**config.mk**
```make
export PLATFORM = asap7
export DESIGN_NAME = id_stage
export DESIGN_NICKNAME = d
export VERILOG_FILES = /design/src/rtl/id_stage.sv
export SDC_FILE = /design/constraint.sdc
export NUM_CORES = 2
export LEC_CHECK = 0
export BUFFER_PORTS_ARGS = -buffer_cell BUFx4_ASAP7_75t_R
export CORE_MARGIN = 2
export CORE_UTILIZATION = 67
export CORNER = BC
export DETAILED_ROUTE_END_ITERATION = 8
export PLACE_DENSITY = 0.88
export SLEW_MARGIN = 20
export SYNTH_ARGS = -nofsm -noshare
export SYNTH_HDL_FRONTEND = slang
export SYNTH_SLANG_ARGS = --single-unit
```
**constraint.sdc**
```tcl
# times in ps, capacitances in fF
create_clock -name clk -period 490 [get_ports clk]
set_input_delay 49 -clock clk [delete_from_list [all_inputs] [get_ports clk]]
set_output_delay 49 -clock clk [all_outputs]
set_load 1 [all_outputs]
```
**src/rtl/id_stage.sv**
```systemverilog
// Instruction-decode stage: IF/ID latch, field decode, and a 2-read/1-write register file.
// Optional write-through bypass on the read ports is enabled by defining ID_FORWARD_EN.
module id_stage #(
  parameter int NREG_LOG2 = 5
) (
  input  logic                 clk,
  input  logic                 CLR,
  input  logic [31:0]          IR,
  input  logic [31:0]          PC,
  input  logic                 stall,
  input  logic                 flush,
  input  logic                 wb_we,
  input  logic [NREG_LOG2-1:0] wb_rd,
  input  logic [31:0]          wb_data,
  output logic                 id_valid,
  output logic [31:0]          id_pc,
  output logic [31:0]          id_ir,
  output logic [4:0]           rs,
  output logic [4:0]           rt,
  output logic [4:0]           rd,
  output logic [5:0]           opcode,
  output logic [5:0]           funct,
  output logic [31:0]          imm_sext,
  output logic [31:0]          rs_data,
  output logic [31:0]          rt_data,
  output logic [31:0]          jaddr,
  output logic [31:0]          baddr
);

  localparam int NREG = 2 ** NREG_LOG2;

  logic [31:0] regs [NREG];

  function automatic logic signed [31:0] sext16(input logic signed [15:0] v);
    return 32'(v);
  endfunction

  function automatic logic [31:0] read_port(input logic [NREG_LOG2-1:0] idx);
    logic [31:0] r;
    r = '0;
    if (idx != '0) begin
`ifdef ID_FORWARD_EN
      if (wb_we && (wb_rd == idx)) r = wb_data;
      else                         r = regs[idx];
`else
      r = regs[idx];
`endif
    end
    return r;
  endfunction

  // IF/ID boundary: reset beats flush beats stall beats load
  always_ff @(posedge clk) begin
    if (CLR) begin
      id_valid <= 1'b0;
      id_ir    <= '0;
      id_pc    <= '0;
    end else if (flush) begin
      id_valid <= 1'b0;
      id_ir    <= '0;
      id_pc    <= '0;
    end else if (!stall) begin
      id_valid <= 1'b1;
      id_ir    <= IR;
      id_pc    <= PC;
    end
  end

  // Writeback port is independent of stall/flush; reset suppresses a concurrent write
  always_ff @(posedge clk) begin
    if (CLR) begin
      for (int i = 0; i < NREG; i++) regs[i] <= '0;
    end else if (wb_we && (wb_rd != '0)) begin
      regs[wb_rd] <= wb_data;
    end
  end

  assign opcode   = id_ir[31:26];
  assign rs       = id_ir[25:21];
  assign rt       = id_ir[20:16];
  assign rd       = id_ir[15:11];
  assign funct    = id_ir[5:0];
  assign imm_sext = sext16(id_ir[15:0]);
  assign jaddr    = {6'b0, id_ir[25:0]};
  assign baddr    = id_pc + 32'd1 + imm_sext;

  assign rs_data = id_valid ? read_port(rs[NREG_LOG2-1:0]) : '0;
  assign rt_data = id_valid ? read_port(rt[NREG_LOG2-1:0]) : '0;

endmodule

```
# Yosys cells after proc, flatten, opt, wreduce, memory -nomap -nowiden
# Memory sizes are Yosys's and may differ from the RTL's. A register that Yosys moved wholly into a read port is not among the register bits.
# Cells that the tools add are included.
word_totals:
  ff_bits: 65
  ramBits: 1024
  input_bits: 106
  output_inout_bits: 252
  word_cells: 28
  n_memories: 1
mem_list:
  columns: ["name", "words", "width", "rd", "rd_ports_with_merged_regs", "wr", "line", "source"]
  rows:
  - ["regs", 32, 32, 2, 2, 32, "32", "logic [31:0] regs [NREG];"]
op_classes:
  addsub: 2
  muxes: 16
  reduce_logical: 6
op_table:
  columns: ["op", "n"]
  rows:
  - ["two-way mux 32 bit", 5]
  - ["adder 32 x 1 -> 32 bit, second input constant", 1]
  - ["adder 32 bit", 1]
  - ["OR reduction 32 bit", 1]
  - ["two-way mux 5 bit", 5]
  - ["nonzero test 5 bit", 3]
  - ["two-way mux 1 bit", 6]
  - ["OR reduction 2 bit", 1]
  - ["logical AND 1 bit", 1]

# Logic depth before layout (Yosys ltp)
logic_depth:
  depth_word: 7
  mapped_depth: 11
  depth_no_buf: 9

# Worst setup path after synthesis
# Ideal clock, no wire load.
synth_timing:
  path_type: "register -> output"
  startpoint: "register id_ir[1]"
  endpoint: "output port baddr[16]"
  arrival_ps: 237.0
  required_ps: 441.0
  path_slack_ps: 204.0
  path_stages_with_launch: 10
  n_path_buf: 0
  path_cell_list: "DFFHQNx1 -> INVx1 -> FAx1 -> MAJx2 -> MAJx2 -> OR3x1 -> AND2x2 -> OR3x1 -> NAND3x1 -> XNOR2x2"
synth_via:
  elab_chain_len: 1
synth_rtl:
  columns: ["item", "line", "source"]
  rows:
  - ["from (decl)", "17", "output logic [31:0] id_ir,"]
  - ["from (signal assigned)", "56", "id_ir <= '0;"]
  - ["from (signal assigned)", "60", "id_ir <= '0;"]
  - ["from (signal assigned)", "64", "id_ir <= IR;"]
  - ["adder 32 bit", "85", "assign baddr = id_pc + 32'd1 + imm_sext;"]
  - ["to (decl)", "27", "output logic [31:0] baddr"]
# No other way between the ends.

==> impl_metrics.sql <==
INSERT INTO impl_metrics (metric_group, metric, value, unit) VALUES
('sta', 'unrepaired_setup_endpoints_after_global_routing', 'false', ''),
('setup_path', 'worst-endpoint-arrival', '467', 'ps'),
('placed_design', 'placed_cells_incl_taps', '7868', ''),
('placed_design', 'count_of_buffers_inserted_at_the_top_level_ports', '351', ''),
('detailed_routing', 'wirelength_m2', '7630', 'µm'),
('clocking', 'htree_levels', '2', ''),
('finish', 'drive_gt1_frac', '0.397', ''),
('pwr', 'clockPowerShare', '0.375', ''),
('placed_design', 'place_congestion', '0.591', ''),
('pwr', 'power_switching_share', '0.261', ''),
('placed_design', 'place_area', '956', 'µm²'),
('logic_synthesis', 'synth_cells', '7963', ''),
('clocking', 'cts.clk_slew.worst_paths', '19', 'ps'),
('flow_run', 'cap_violations', '0', ''),
('finish', 'antenna_cells', '0', ''),
('grt', 'grt_start_max_net_pins', '129', ''),
('detailed_routing', 'post_drt_via_cell_ratio', '9.56', ''),
('clocking', 'cts.sinks', '1067', ''),
('sta', 'timing.final.setup_violations', '32', ''),
('die', 'fp.dieArea', '1760', 'µm²'),
('grt', 'global_route.usage.total', '0.173', ''),
('logic_synthesis', 'share_of_the_yosys_chip_area_belonging_to_registers', '0.323', ''),
('logic_synthesis', 'synthDistinctLibCells', '49', ''),
('logic_synthesis', 'synth_top_flop_cell', 'DFFHQNx1', ''),
('detailed_routing', 'drc', '0', ''),
('pwr', 'static-leakage-power', '727', 'nW'),
('finish', 'final_core_util', '0.695', ''),
('setup_path', 'worst-setup-path-type', 'reg2out', ''),
('placed_design', 'dp.final_hpwl', '16000', 'µm'),
('die', 'core_region_area', '1420', 'µm²'),
('sta', 'slew_violations', '97', ''),
('logic_synthesis', 'syn_area_per_cell', '0.121', 'µm²'),
('detailed_routing', 'via_count', '77000', ''),
('detailed_routing', 'drt_first_iter_violations', '2321', ''),
('setup_path', 'worstPathRequired', '441', 'ps'),
('pwr', 'switching_power', '1.83', 'mW'),
('sta', 'finClkSkew', '4.78', 'ps'),
('finish', 'final_cell_count_no_fill', '8049', ''),
('pwr', 'power_frac_comb', '0.138', ''),
('die', 'pin_count', '358', ''),
('sta', 'max_slew.worst_pin.slew', '420', 'ps'),
('logic_synthesis', 'synth_seq_cells', '1067', ''),
('setup_path', 'worstSetupEndpointType', 'output pin', ''),
('setup_path', 'cp-start-kind', 'register', ''),
('finish', 'area_delta_synth_final', '2.44', '%'),
('sta', 'period_minus_slack', '516', 'ps'),
('detailed_routing', 'wl_m4', '5270', 'µm'),
('clocking', 'max-clock-path-buffers', '3', ''),
('status', 'result_of_the_run', 'finished with violations', ''),
('die', 'placement_rows', '139', ''),
('grt', 'grt_pass1_wl', '38800', 'µm'),
('hold_path', 'holdCritPathClass', 'in2reg', ''),
('detailed_routing', 'postRouteAntennaNets', '0', ''),
('finish', 'finalNetCount', '7764', ''),
('detailed_routing', 'wl_per_cell', '3.31', 'µm'),
('detailed_routing', 'routed_length_on_m3', '12900', 'µm'),
('sta', 'setup_ws', '-25.8', 'ps'),
('clocking', 'tritoncts', 'done', ''),
('grt', 'globalRouteOverflowTotal', '0', ''),
('logic_synthesis', 'yosysWarningCount', '1', ''),
('die', 'start_util', '0.679', ''),
('sta', 'timing.fmax', '1940', 'MHz'),
('placed_design', 'pre_cts_slack', '114', 'ps'),
('sta', 'hold_viol_final', '0', ''),
('pwr', 'power.ir.vdd_worst', '5500', 'µV'),
('clocking', 'clk_latency', '87', 'ps'),
('clocking', 'cts_made_buffers', '55', ''),
('sta', 'timing.final.crit_share', '1.05', ''),
('finish', 'final_common_cell', 'DFFHQNx1', ''),
('finish', 'final_cell_mix', 'DFFHQNx1 (1059), OA211x2 (1028), OA21x2 (1015)', ''),
('grt', 'vias_in_the_first_global_route', '66100', ''),
('logic_synthesis', 'share_of_async_settable_or_async_resettable_flops_after_synthesis', '0', ''),
('sta', 'timing.max_slew.rel_slack', '-0.312', ''),
('setup_path', 'worstPathMaxFanout', '100', ''),
('die', 'die_height', '41.9', 'µm'),
('clocking', 'cts-root-buf', 'BUFx8', ''),
('status', 'failed_checks', 'slew limit, setup timing', ''),
('pwr', 'share_of_power_burned_in_registers', '0.487', ''),
('die', 'die_w', '41.9', 'µm'),
('finish', 'post_route_cell_area', '988', 'µm²'),
('pwr', 'intPower', '5.17', 'mW'),
('detailed_routing', 'routed_wirelength', '26700', 'µm'),
('sta', 'final.setup.tns', '-524', 'ps'),
('detailed_routing', 'drt_pass1_iterations', '5', ''),
('logic_synthesis', 'syn-cell-area', '964', 'µm²'),
('pwr', 'powerDensity', '7080', 'nW/µm²');
flip-flops by register name, summed over array words and instances (netlist names), named ones only:
signal	flops
regs	992
id_ir	32
id_pc	32
id_valid	1
cell usage after synthesis (2+ instances only):
master	count	area (µm²)
XOR2x2	22	3.53
AND5x1	4	0.467
OR2x2	82	7.17
OR3x1	339	29.7
OA21x2	1015	104
INVx2	3	0.175
DFFHQNx1	1067	311
NOR2x1	201	17.6
OA31x2	2	0.437
MAJx2	9	1.18
BUFx4	3	0.306
BUFx5	3	0.350
OR5x1	4	0.467
AND4x1	8	0.816
BUFx12f	7	1.84
AO22x1	3	0.394
BUFx2	832	60.7
NAND2x1	752	65.8
AO21x1	653	57.1
AO221x1	2	0.292
OR4x1	11	1.12
AND3x1	14	1.22
BUFx6f	33	4.81
AND2x2	74	6.47
NAND2x2	5	0.729
AO211x2	2	0.467
OA33x2	4	0.583
XNOR2x2	40	6.42
AO32x1	128	14.9
BUFx4f	12	1.40
XNOR2x1	3	0.525
OA22x2	8	1.17
OA211x2	1028	120
OAI22x1	67	9.77
INVx1	600	26.2
BUFx3	101	8.84
AOI21x1	4	0.467
OAI21x1	807	94.1
critical path, cell delays in order (launching register included):
cell	delay [ps]
DFFHQNx3	57
BUFx8	28
NAND2x2	35
BUFx3	65
OAI22x1	20
AO21x1	24
AO21x1	19
OA211x2	24
BUFx4	21
path summary, 6_finish.rpt:
kind,start,endpoint,slack (ps),depth (start not counted)
max,register,rt_data[29],-26,8
min,PC[2],id_pc[2],5,3
max reg2reg,id_ir[15],id_ir[15],366,2
min reg2reg,regs[23][11],regs[23][11],46,2
repair_timing:
| item | in CTS | in global routing |
|---|---|---|
| setup endpoints to repair | 0 | 16 |
| endpoints found under the hold margin | 698 | 0 |
| hold buffers | 74 | 0 |
| gates resized for setup | 0 | 1 |
| setup buffers | 0 | 5 |
cell families after synthesis:
kind of cell,count (synthesis),share of synthesized area
flops,1067,0.323
buf+inv,1594,0.109
other cells,1,0.0000454
fa+ha+maj,10,0.00144
xor+xnor,66,0.0110
simple gates,1496,0.137
compound gates,3729,0.419
final cells by class:
type / count / area [µm²]
clock inverters: 9 / 1.28
well taps: 348 / 10.1
tie cells: 6 / 0.262
repair buffers: 623 / 64.5
inverters: 603 / 26.6
multi-input cells: 5301 / 549
flip-flops and latches: 1067 / 311
fillers: 6768 / 433
clock buffers: 92 / 24.1
layer usage:
metal  vias up  track usage  share of wire
M7           -      0.00126        0.00082
M6          13     0.000345        0.00082
M5          38       0.0353          0.033
M4         821       0.0596           0.20
M3        7958        0.357           0.48
M2       40900        0.388           0.29
M1       27300            -              -
power by group through the flow:
stage	clock, mW	sequential, mW	combinational (mW)
after floorplan	0	3.51	0.796
after global placement	0	3.52	0.913
after detailed placement	0	3.52	0.922
after CTS	2.60	3.42	0.939
after global routing	2.69	3.41	0.987
final	2.62	3.41	0.967
through the flow:
| stage | power, mW | hold slack [ps] |
|---|---|---|
| after floorplan | 4.30 | 45.4 |
| after global placement | 4.44 | 45.9 |
| after detailed placement | 4.45 | 46.1 |
| after CTS | 6.95 | 0.0231 |
| after global routing | 7.08 | 0.269 |
| final | 7.00 | 4.86 |
No activity file was read; power rests on OpenSTA's default activity.
